<file path="src/rtl/lsu_ctrl.sv">
// lsu_ctrl: sequences AGU load/store commands onto a single-outstanding valid/ready bus
module lsu_ctrl #(
  parameter int XLEN        = 32,
  parameter int TIMEOUT_CYC = 255
) (
  input  logic              clk,
  input  logic              rst,
  input  logic              agu_cmd_enable,
  input  logic              agu_cmd_read,
  input  logic              agu_cmd_write,
  input  logic              agu_cmd_usign,
  input  logic [1:0]        agu_cmd_size,
  input  logic [XLEN-1:0]   agu_cmd_addr,
  input  logic [XLEN-1:0]   agu_cmd_wdata,
  input  logic [XLEN/8-1:0] agu_cmd_wmask,
  input  logic              agu_cmd_misalgn,
  output logic              lsu_o_busy,
  output logic              bus_cmd_valid,
  input  logic              bus_cmd_ready,
  output logic              bus_cmd_read,
  output logic [XLEN-1:0]   bus_cmd_addr,
  output logic [XLEN-1:0]   bus_cmd_wdata,
  output logic [XLEN/8-1:0] bus_cmd_wmask,
  input  logic              bus_rsp_valid,
  input  logic              bus_rsp_err,
  input  logic [XLEN-1:0]   bus_rsp_rdata,
  output logic              memtop_wback_vld,
  output logic              memtop_wback_err,
  output logic [XLEN-1:0]   memtop_wback_data
);
  typedef enum logic [2:0] {IDLE, REQ, RSP, DONE, ERR} state_t;
  state_t state, state_nxt;
  logic accept, bad, tmo, usign_q, read_q, err_q;
  logic [7:0] cnt;
  logic [1:0] size_q;
  logic [XLEN-1:0] addr_q, wdata_q, rdata_q, sh, ext;
  logic [XLEN/8-1:0] wmask_q;
  assign accept = (state == IDLE) && agu_cmd_enable && (agu_cmd_read ^ agu_cmd_write);
  assign bad    = agu_cmd_misalgn || (agu_cmd_size == 2'b11);
  assign tmo    = (int'(cnt) + 1) >= TIMEOUT_CYC;
  always_comb begin
    state_nxt = state;
    case (state)
      IDLE:    state_nxt = accept ? (bad ? ERR : REQ) : IDLE;
      REQ:     state_nxt = tmo ? ERR : (bus_cmd_ready ? RSP : REQ);
      RSP:     state_nxt = bus_rsp_valid ? DONE : (tmo ? ERR : RSP);
      default: state_nxt = IDLE;
    endcase
  end
  always_ff @(posedge clk) begin
    if (rst) begin
      state   <= IDLE;
      cnt     <= '0;
      addr_q  <= '0;
      wdata_q <= '0;
      wmask_q <= '0;
      size_q  <= '0;
      usign_q <= 1'b0;
      read_q  <= 1'b0;
      rdata_q <= '0;
      err_q   <= 1'b0;
    end else begin
      state <= state_nxt;
      if (accept) begin
        cnt     <= '0;
        addr_q  <= agu_cmd_addr;
        wdata_q <= agu_cmd_wdata;
        wmask_q <= agu_cmd_write ? agu_cmd_wmask : '0;
        size_q  <= agu_cmd_size;
        usign_q <= agu_cmd_usign;
        read_q  <= agu_cmd_read;
      end else if ((state == REQ || state == RSP) && cnt != 8'hFF) begin
        cnt <= cnt + 8'd1;
      end
      if (state == RSP && bus_rsp_valid) begin
        rdata_q <= bus_rsp_rdata;
        err_q   <= bus_rsp_err;
      end
    end
  end
  // shift the addressed lane down to bit 0, then extend to the access size
  assign sh  = rdata_q >> {addr_q[1:0], 3'b000};
  assign ext = (size_q == 2'b00) ? {{(XLEN-8){~usign_q & sh[7]}}, sh[7:0]} :
               (size_q == 2'b01) ? {{(XLEN-16){~usign_q & sh[15]}}, sh[15:0]} : sh;
  assign lsu_o_busy        = (agu_cmd_enable && state != IDLE) || accept;
  assign bus_cmd_valid     = state == REQ;
  assign bus_cmd_read      = read_q;
  assign bus_cmd_addr      = {addr_q[XLEN-1:2], 2'b00};
  assign bus_cmd_wdata     = wdata_q;
  assign bus_cmd_wmask     = wmask_q;
  assign memtop_wback_vld  = state == DONE || state == ERR;
  assign memtop_wback_err  = state == ERR || (state == DONE && err_q);
  assign memtop_wback_data = (state == DONE && read_q && !err_q) ? ext : '0;
endmodule

</file>
<file path="config.mk">
export PLATFORM = asap7
export DESIGN_NAME = lsu_ctrl
export DESIGN_NICKNAME = d
export VERILOG_FILES = /design/src/rtl/lsu_ctrl.sv
export SDC_FILE = /design/constraint.sdc
export NUM_CORES = 1
export LEC_CHECK = 0
export ABC_AREA = 1
export BUFFER_PORTS_ARGS = -buffer_cell BUFx2_ASAP7_75t_R
export CAP_MARGIN = 40
export CORE_UTILIZATION = 25
export CORNER = TC
export CTS_CLUSTER_SIZE = 20
export DETAILED_ROUTE_END_ITERATION = 16
export GPL_TIMING_DRIVEN = 0
export PLACE_DENSITY = 0.52
export SLEW_MARGIN = 40
export SYNTH_ARGS = -nofsm -noshare
export SYNTH_HDL_FRONTEND = slang
export SYNTH_SLANG_ARGS = --single-unit
</file>
<file path="constraint.sdc">
# times in ps, capacitances in fF
create_clock -name clk -period 640 [get_ports clk]
set_input_delay 64 -clock clk [delete_from_list [all_inputs] [get_ports clk]]
set_output_delay 64 -clock clk [all_outputs]
set_load 2 [all_outputs]
</file>
# --- Word-level counts from Yosys, hierarchy flattened ---
# Cells that the tools add are included.
op_classes:
  add_sub_neg: 2
  n_mul: 0
  div: 0
  order_cmp: 1
  eq_ne: 7
  shift: 1
  mux: 11
  bitwise: 4
  reduce_logical: 18
ops:
  columns: ["cell", "n"]
  rows:
  - ["two-way mux 32 bit", 3]
  - [">> shifter 32 x 5 -> 32 bit", 1]
  - ["two-way mux 3 bit", 5]
  - ["adder 8 x 1 -> 9 bit (second input constant)", 1]
  - ["greater-or-equal comparator 9 x 8 -> 1 bit (second input constant)", 1]
  - ["case mux 3 bit (3 select lines)", 1]
  - ["adder 8 x 1 -> 8 bit (second input constant)", 1]
  - ["logical AND 1 bit", 8]
  - ["!= test 8 bit (second input constant)", 1]
  - ["equality test 3 x 2 -> 1 bit (second input constant)", 2]
  - ["logical OR 1 bit", 5]
  - ["two-way mux 4 bit", 1]
  - ["equality test 3 x 1 -> 1 bit (second input constant)", 1]
  - ["equality test 3 bit (second input constant)", 1]
  - ["logical NOT 3 bit", 1]
  - ["nonzero test 3 bit", 1]
  - ["bitwise AND 1 bit", 2]
  - ["equality test 2 x 1 -> 1 bit (second input constant)", 1]
  - ["equality test 2 bit (second input constant)", 1]
  - ["logical NOT 2 bit", 1]
  - ["two-way mux 2 bit", 1]
  - ["OR reduction 2 bit", 1]
  - ["logical NOT 1 bit", 1]
  - ["NOT 1 bit", 1]
  - ["XOR 1 bit", 1]
totals:
  reg_bits: 116
  latch_bits: 0
  ram_bits: 0
  rom_bits: 0
  in_bits: 112
  out_inout_bits: 105
  word_cells: 54
  memories: 0

# --- Logic depth before layout (Yosys ltp) ---
# Gate-level depths: netlist of run 1.
depth:
  ltp_word: 5
  depth_mapped: 7
  mapped_depth_nobuf: 7

# --- Worst setup path before layout of run 1 ---
# No wires, ideal clock.
synth_timing:
  path_type: "reg2out"
  from: "register addr_q[0]"
  to: "output memtop_wback_data[16]"
  arrival_time_ps: 240.3
  required_ps: 576.0
  slack_ps: 335.7
  stages_incl_launch_ff: 8
  path_buffers: 2
  cell_sequence: "DFFHQNx1 INVx2 BUFx6f OR3x1 AOI21x1 BUFx6f OAI21x1 AOI21x1"
synth_between:
  elab_chain_len: 5
  word_cells_on_any_way: 6
  cone_classes: "shift: 1; mux: 3; bitwise: 2"
synth_lines:
  columns: ["element", "line_no", "text"]
  rows:
  - ["start: declaration", "36", "logic [XLEN-1:0] addr_q, wdata_q, rdata_q, sh, ext;"]
  - ["start signal: assignment", "66", "addr_q <= agu_cmd_addr;"]
  - [">> shifter 32 x 5 -> 32 bit *", "82", "assign sh = rdata_q >> {addr_q[1:0], 3'b000};"]
  - ["bitwise AND 1 bit", "84", "(size_q == 2'b01) ? {{(XLEN-16){~usign_q & sh[15]}}, sh[15:0]} : sh;"]
  - ["two-way mux 32 bit", "84", null]
  - ["two-way mux 32 bit *", "83", "assign ext = (size_q == 2'b00) ? {{(XLEN-8){~usign_q & sh[7]}}, sh[7:0]} :"]
  - ["two-way mux 32 bit *", "93", "assign memtop_wback_data = (state == DONE && read_q && !err_q) ? ext : '0;"]
  - ["end: declaration", "29", "output logic [XLEN-1:0] memtop_wback_data"]
# Every way passes the cells marked *; elsewhere a longest branch is shown, timed or not.

# --- Worst setup path after layout of run 1 ---
layout_timing:
  from: "register addr_q[0]"
  to: "output memtop_wback_data[8]"
layout_between:
  elab_chain_len: 4
  word_cells_on_any_way: 5
  cone_classes: "shift: 1; mux: 3; bitwise: 1"
layout_lines:
  columns: ["element", "line_no"]
  rows:
  - [">> shifter 32 x 5 -> 32 bit *", "82"]
  - ["two-way mux 32 bit or bitwise AND 1 bit (tied branches)", "84, 83"]
  - ["two-way mux 32 bit *", "83"]
  - ["two-way mux 32 bit *", "93"]
# Marked as above.

==> results by group, run 1 <==
Logic synthesis
  • Sequential area share after synthesis: 38.0%
  • Compound-Gate Fraction of Synth Area: between 30% and 40%
  • Mapped Area: ~89 µm²
  • XOR/XNOR Fraction of Synth Area: less than 1%
  • Post-Syn Instances: approximately 750
  • Top-area cell type share of the netlist area: between 30% and 40%
  • Cell variety after synth: 26
  • Yosys warns: 1
  • Mean area per synthesized cell: ~0.12 µm²
  • Area leader, netlist: DFFHQNx1
  • Count of state elements after synthesis: 116
  • Largest family of logic cells by synthesized area: compound AO/OA/AOI/OAI gates
  • Top cells by area, synth: DFFHQNx1 (38%), OA21x2 (20%), AOI21x1 (6.0%)
  • Adder and majority gate portion of the synthesized area: 0%
  • Simple-gate portion of the synthesized area: roughly an eighth

STA
  • Post-layout minimum cycle time: between 400 and 500 ps
  • RSZ-0062 raised after global routing: false
  • Slew Limit Fails: 0
  • Slew margin rel.: 73.5%
  • Final worst slack: about 200 ps
  • Final period util: a little under 70%
  • Hold Vio Cnt, Final: 0
  • Setup TNS: 0 ps
  • Final setup violating endpoints: 0
  • Max Freq: roughly 2300 MHz
  • Worst Skew: 5.97 ps
  • Actual slew at the worst max-slew pin: approximately 85 ps

Routing
  • DRT iter0 DRCs: around 110
  • 1st-pass router iterations: 4
  • DR vias/cell: roughly 6.2
  • DRC Markers: 0
  • Routed wire length: between 2000 and 3000 µm
  • M4 WL: 333 µm
  • Drt wl/cell: approximately 2.1 µm
  • Vias post-DR: about 7.4k
  • Routed length on M3: ~1100 µm
  • M2 WL: about 1100 µm
  • Remaining antenna violation count after routing: 0

CTS
  • Clock root buffer: BUFx4
  • CTS Hold Bufs: 58
  • CTS Buf Count: 17
  • Clock slew at reported path FFs: about 15 ps
  • Worst skew pair latency: 86 ps
  • Resized cells post-CTS: 0
  • CTS tree: done
  • Post CTS Setup Buffer Count: 0
  • H-Tree Depth: 4
  • CTS Buffer Depth: 2
  • Clock tree sinks: ~120

Setup path
  • Crit path max fanout: 10
  • R2r setup slk: ~350 ps
  • Highest-delay cell along the critical path: DFFHQNx1
  • R2r endpoint: rdata_q[27]$_SDFFE_PP0P_
  • Sequence of cells on the critical path: INVx2 -> AND2x2 -> NOR2x1 -> AO21x1 -> NAND2x1 -> BUFx3 -> AOI21x1 -> BUFx2
  • RR Startpoint: state[1]$_SDFF_PP0_
  • CP Capture Type: output port
  • R2R depth: 6
  • Crit Path Category: reg -> out
  • Worst setup SP type: flop
  • Critical path arrival: roughly 370 ps
  • Max stage delay on crit path: between 70 and 80 ps
  • Critical Path End: memtop_wback_data[8]
  • Crit path from: addr_q[0]$_SDFFE_PP0P_
  • Data required time of the critical path: 576 ps

Hold path
  • Hold crit path type: in -> reg
  • Hold Crit Start: agu_cmd_read

Floorplan
  • Core Region: roughly 350 µm²
  • I/O pin count: 217
  • Chip width: around 21 µm
  • Die Y: between 20 and 25 µm
  • Site Rows: just under 70
  • DIE AREA: roughly 440 µm²
  • Starting Density: approximately 25%

Global routing
  • Vias in the first global route: ~7.2k
  • Gr usage total: 7.25%
  • Largest net degree at the start of global routing: 17
  • Grt total ovfl: 0
  • First-pass GRT wire length: 3870 µm

Layout
  • P&R area growth vs syn: 34.7%
  • # fillers: between 1.5k and 2k
  • Antenna cells: 0
  • Multi-input logic area: ~44 µm²
  • Register area: between 30 and 40 µm²
  • Fraction of final layout cells sized beyond drive strength 1: a little under 60%
  • Final net count: approximately 1.2k

Run
  • Max-Cap Viols: 0

Placement
  • Setup WS pre-CTS: around 300 ps
  • GP Congestion: 0.547
  • Final HPWL DP: about 2000 µm
  • Port Buffers: ~210

Power
  • Power per cell area: between 5000 and 6000 nW/µm²
  • Leakage: 0.119 µW
  • Max rail drop VDD: ~2.2 mV

Status
  • Status: finished, final reports clean
-- flip-flops by register name, indices dropped and copies added, names as in the netlist --
signal	count
addr_q	32
bus_cmd_read	1
bus_cmd_wdata	32
bus_cmd_wmask	4
cnt	8
err_q	1
rdata_q	32
size_q	2
state	3
usign_q	1
-- logic make-up after synthesis --
kind of cell,Yosys count
other cells,1
flops,116
xor+xnor,5
simple gates,119
buf+inv,190
compound gates,314
-- critical path: cells and delay by family (launching register included) --
kind	cells	cell delay [ps]
AOI/OAI and AO/OA	2	45
and+or+nand+nor	3	74
DFF	1	74
buffers and inverters	3	90
-- final cells by class --
cell class                      count  share of cell area (%)
Clock buffer                       27                    4.99
Timing Repair Buffer              280                    17.0
Buffer                             82                    5.23
Tap cell                          138                    3.35
Sequential cell                   116                    28.2
Multi-Input combinational cell    438                    36.8
Clock inverter                      5                   0.389
Inverter                          108                    3.97
Tie cell                            2                  0.0729
-- cells in the mapped netlist --
cell,instances
AND2x2,16
BUFx2,71
TIELOx1,1
NAND2x1,37
NOR2x1,23
BUFx6f,2
XOR2x2,5
AND3x1,16
NAND2x2,1
BUFx3,8
OR2x2,9
INVx2,3
AO21x1,55
NOR2x2,3
BUFx4f,1
OAI21x1,22
NOR3x1,2
NAND3x1,1
OR3x1,9
OA211x2,18
INVx1,105
AND4x1,1
DFFHQNx1,116
AOI21x1,46
OR5x1,1
OA21x2,173
-- per-stage QoR --
stage	power [µW]	hold slack (ps)	utilization (%)	area, µm²	instances
2_1_floorplan	346	56.6	-	89.2	746
3_3_place_gp	384	58.8	31.0	109	1098
3_5_place_dp	384	60.1	31.0	109	1098
4_1_cts	691	0.0485	34.0	119	1188
5_1_grt	706	2.54	34.2	120	1196
6_report	686	7.88	34.2	120	1196
-- placed cells by master, fill, tap and decap left out, drive strengths merged, types with 16 or more instances in the layout --
cell / n
BUF: 389
OA21: 173
DFFHQN: 116
INV: 113
AO21: 55
AOI21: 46
NAND2: 38
NOR2: 26
OAI21: 22
OA211: 18
AND3: 16
AND2: 16
-- worst min path at each step --
stage | end | slack (ps) | cells past startpoint
finish | bus_cmd_read$_SDFFE_PP0P_ | 8 | 2
global route | bus_cmd_read$_SDFFE_PP0P_ | 3 | 2
CTS | addr_q[1]$_SDFFE_PP0P_ | 0.05 | 2
detailed placement | size_q[1]$_SDFFE_PP0P_ | 60 | 1
global placement | size_q[1]$_SDFFE_PP0P_ | 59 | 1
floorplan | size_q[1]$_SDFFE_PP0P_ | 57 | 1
-- power breakdown --
group	internal, µW	switching, µW
Clock	201	102
Combinational	72.9	68.8
Sequential	236	5.48
-- per-layer routing --
metal | share of wire (%) | global-route usage (%) | vias up
M4 | 13 | 4.95 | 94
M5 | 4.5 | 2.60 | 0
M1 | - | - | 3018
M2 | 41 | 15.9 | 3901
M6 | 0 | 0 | 0
M7 | 0 | 0 | -
M3 | 41 | 12.5 | 403
No activity file was read; power rests on OpenSTA's default activity.
==> run 2, diff against run 1 <==
- ABC_AREA: 1 -> 0
- PLACE_DENSITY: 0.52 -> 0.54
- clock period: 640 -> 390 ps (I/O delays scaled with it)
==> run 2 against run 1 <==
Combinational power grew 110%. Utilization increased by 2.4 points. Global-route usage hardly changed. Via count rose by 8.2%. Count of clock-buffer cells in the layout down 3. Die area barely moved. First-iteration DRC count up 27%. Sequential power is 69% higher. Largest power group unchanged. Setup slack worse by 190 ps. Clock power up 38%.
==> results by group, run 2 <==
Power
  • Leakage: 0.128 µW
  • Clock power share: a little under two fifths
  • Power per cell area: 8730 nW/µm²
  • Max rail drop VDD: between 2 and 3 mV
  • Sequential Power Share: a little over a third
  • Pint: just over 800 µW
  • Psw: 312 µW
  • Pwr Total: approximately 1100 µW
  • Sw frac: between 20% and 30%
  • Combinational power share: a little over a quarter

Layout
  • Most frequent cells in the layout: BUFx2 (447), OA211x2 (124), DFFHQNx1 (116), INVx1 (108), AO21x1 (79)
  • Final design utilization: roughly 37%
  • P&R area growth vs syn: 44.1%
  • # fillers: around 1.7k
  • Register area: around 34 µm²
  • Final net count: 1,252
  • Design area: between 100 and 150 µm²
  • Multi-input logic area: ~42 µm²
  • Fraction of final layout cells sized beyond drive strength 1: between 60% and 70%
  • Most common cell after layout, fill and taps aside: BUFx2
  • Antenna cells: 0

Logic synthesis
  • Ys flop type: DFFHQNx1
  • Post-synth top cells: OA211x2 (124), DFFHQNx1 (116), INVx1 (108)
  • Yosys warns: 1
  • Top cells by area, synth: DFFHQNx1 (38%), OA211x2 (16%), AO21x1 (7.7%)
  • Top-area cell type share of the netlist area: 37.9%
  • Post-Syn Instances: slightly above 700
  • Sequential area share after synthesis: between 30% and 40%
  • Area leader, netlist: DFFHQNx1
  • Synth async-reset ratio: 0%
  • Cell variety after synth: 27
  • Mean area per synthesized cell: around 0.12 µm²
  • Count of state elements after synthesis: between 100 and 150
  • Count leader, synth: OA211x2
  • Mapped Area: slightly below 90 µm²

Floorplan
  • Starting Density: approximately a quarter
  • Die Y: 20.9 µm
  • Site Rows: just under 70
  • Chip width: approximately 21 µm
  • DIE AREA: approximately 440 µm²
  • I/O pin count: 217
  • Core Region: roughly 350 µm²

CTS
  • CTS Buf Count: 17
  • Clock root buffer: BUFx4
  • H-Tree Depth: 4
  • Clock slew at reported path FFs: 15 ps
  • Worst skew pair latency: a little over 80 ps
  • CTS Buffer Depth: 2
  • Clock tree sinks: 116
  • CTS tree: done

STA
  • Slew margin rel.: about four fifths
  • Setup TNS: 0 ps
  • Slew Limit Fails: 0
  • Max Freq: 2670 MHz
  • Final period util: just under 100%
  • Actual slew at the worst max-slew pin: about 62 ps
  • Final setup violating endpoints: 0
  • Post-layout minimum cycle time: around 370 ps
  • Worst Skew: 4.84 ps
  • Final worst slack: between 15 and 20 ps
  • RSZ-0062 raised after global routing: false
  • Hold Vio Cnt, Final: 0

Hold path
  • Hold endpoint: addr_q[31]$_SDFFE_PP0P_
  • Hold crit path type: in -> reg
  • Hold Path Cell Cnt: 3
  • Hold Crit Start: agu_cmd_addr[31]

Setup path
  • RR Startpoint: state[1]$_SDFF_PP0_
  • CP Capture Type: output port
  • Data required time of the critical path: 351 ps
  • Crit path max fanout: 10
  • R2r endpoint: state[2]$_SDFF_PP0_
  • Worst setup SP type: flop
  • Crit path from: addr_q[1]$_SDFFE_PP0P_
  • R2R depth: 7
  • Critical path arrival: between 300 and 400 ps
  • R2r setup slk: about 130 ps
  • Crit Path Category: reg -> out

Global routing
  • Grt total ovfl: 0
  • Largest net degree at the start of global routing: 17
  • Gr usage total: 7.29%
  • First-pass GRT wire length: slightly below 4000 µm
  • Vias in the first global route: between 7k and 8k

Routing
  • DR vias/cell: 6.21
  • Vias post-DR: around 8.0k
  • Remaining antenna violation count after routing: 0
  • 1st-pass router iterations: 3
  • Routed wire length: 2670 µm
  • Drt wl/cell: 2.07 µm
  • DRT iter0 DRCs: between 100 and 150
  • DRC Markers: 0

Run
  • Max-Cap Viols: 0

Placement
  • GP Congestion: approximately 0.55
  • Placement Cell Area: around 110 µm²
  • Final HPWL DP: slightly below 2000 µm
  • Port Buffers: between 200 and 250
  • Setup WS pre-CTS: between 80 and 90 ps

Status
  • Status: finished, final reports clean
==> run 2: cell count changes in the layout (fill, tap and decap cells not counted), sizes merged, moves of 18 or more <==
cell,delta
OA21,-140
BUF,+131
OA211,+106
AOI21,-44
AO21,+24
NAND2,+18
OAI21,-18
==> run 2: power by group through the flow <==
stage / Combinational [µW] / Clock, µW / Sequential, µW
finish: 296 / 417 / 410
global route: 312 / 435 / 410
CTS: 290 / 423 / 410
detailed placement: 261 / 0 / 420
global placement: 261 / 0 / 420
floorplan: 192 / 0 / 418
==> run 2: cells by family after synthesis <==
| family | synth area share (%) |
|---|---|
| other cells | 0.0490 |
| compound gates | 33.0 |
| flops | 37.9 |
| buf+inv | 15.1 |
| simple gates | 13.4 |
| xor+xnor | 0.556 |
==> run 2: layout make-up <==
class                           count  area share, %
Clock buffer                       24           3.61
Tie cell                            2         0.0681
Multi-Input combinational cell    397           32.7
Tap cell                          138           3.13
Sequential cell                   116           26.3
Timing Repair Buffer              401           23.0
Inverter                          110           3.77
Buffer                             95           6.86
Clock inverter                      8          0.567
==> run 2: how the worst max path moves through the flow <==
stage          cells past startpoint  slack (ps)                    end
6_report                           8          16  memtop_wback_data[20]
5_1_grt                            8           1   memtop_wback_data[9]
4_1_cts                            7           6  memtop_wback_data[27]
3_5_place_dp                       7          84  memtop_wback_data[27]
3_3_place_gp                       7          85  memtop_wback_data[17]
2_1_floorplan                      6         120  memtop_wback_data[16]
==> run 2: worst max-delay path, stage by stage (launching register included) <==
cell and delay, ps:
DFFHQNx1 56, BUFx6f 24, NAND2x1 10, OA211x2 38, OA211x2 33, BUFx6f 22, BUFx12f 20, OA31x2 23
BUFx2 22
==> run 2: through the flow <==
step           cells  hold slack [ps]
2_1_floorplan    721             33.7
3_3_place_gp    1073             58.9
3_5_place_dp    1073             59.4
4_1_cts         1265           0.0585
5_1_grt         1291           0.0268
6_report        1291             5.42
==> run 2: repair_timing <==
action	in CTS	in global routing
resized for setup	1	22
cloned	0	1
setup buffers	2	2
hold buffers	158	24
endpoints found under the setup margin	20	27
endpoints found under the hold margin	109	24
==> run 2: per-layer routing <==
metal  GRT usage, %  vias up  wire, µm
M1                -     3249         -
M2             16.5     4216      1090
M3             13.8      441      1220
M4             3.55      115       278
M5             1.91        0        85
M6                0        0         0
M7                0        -         0
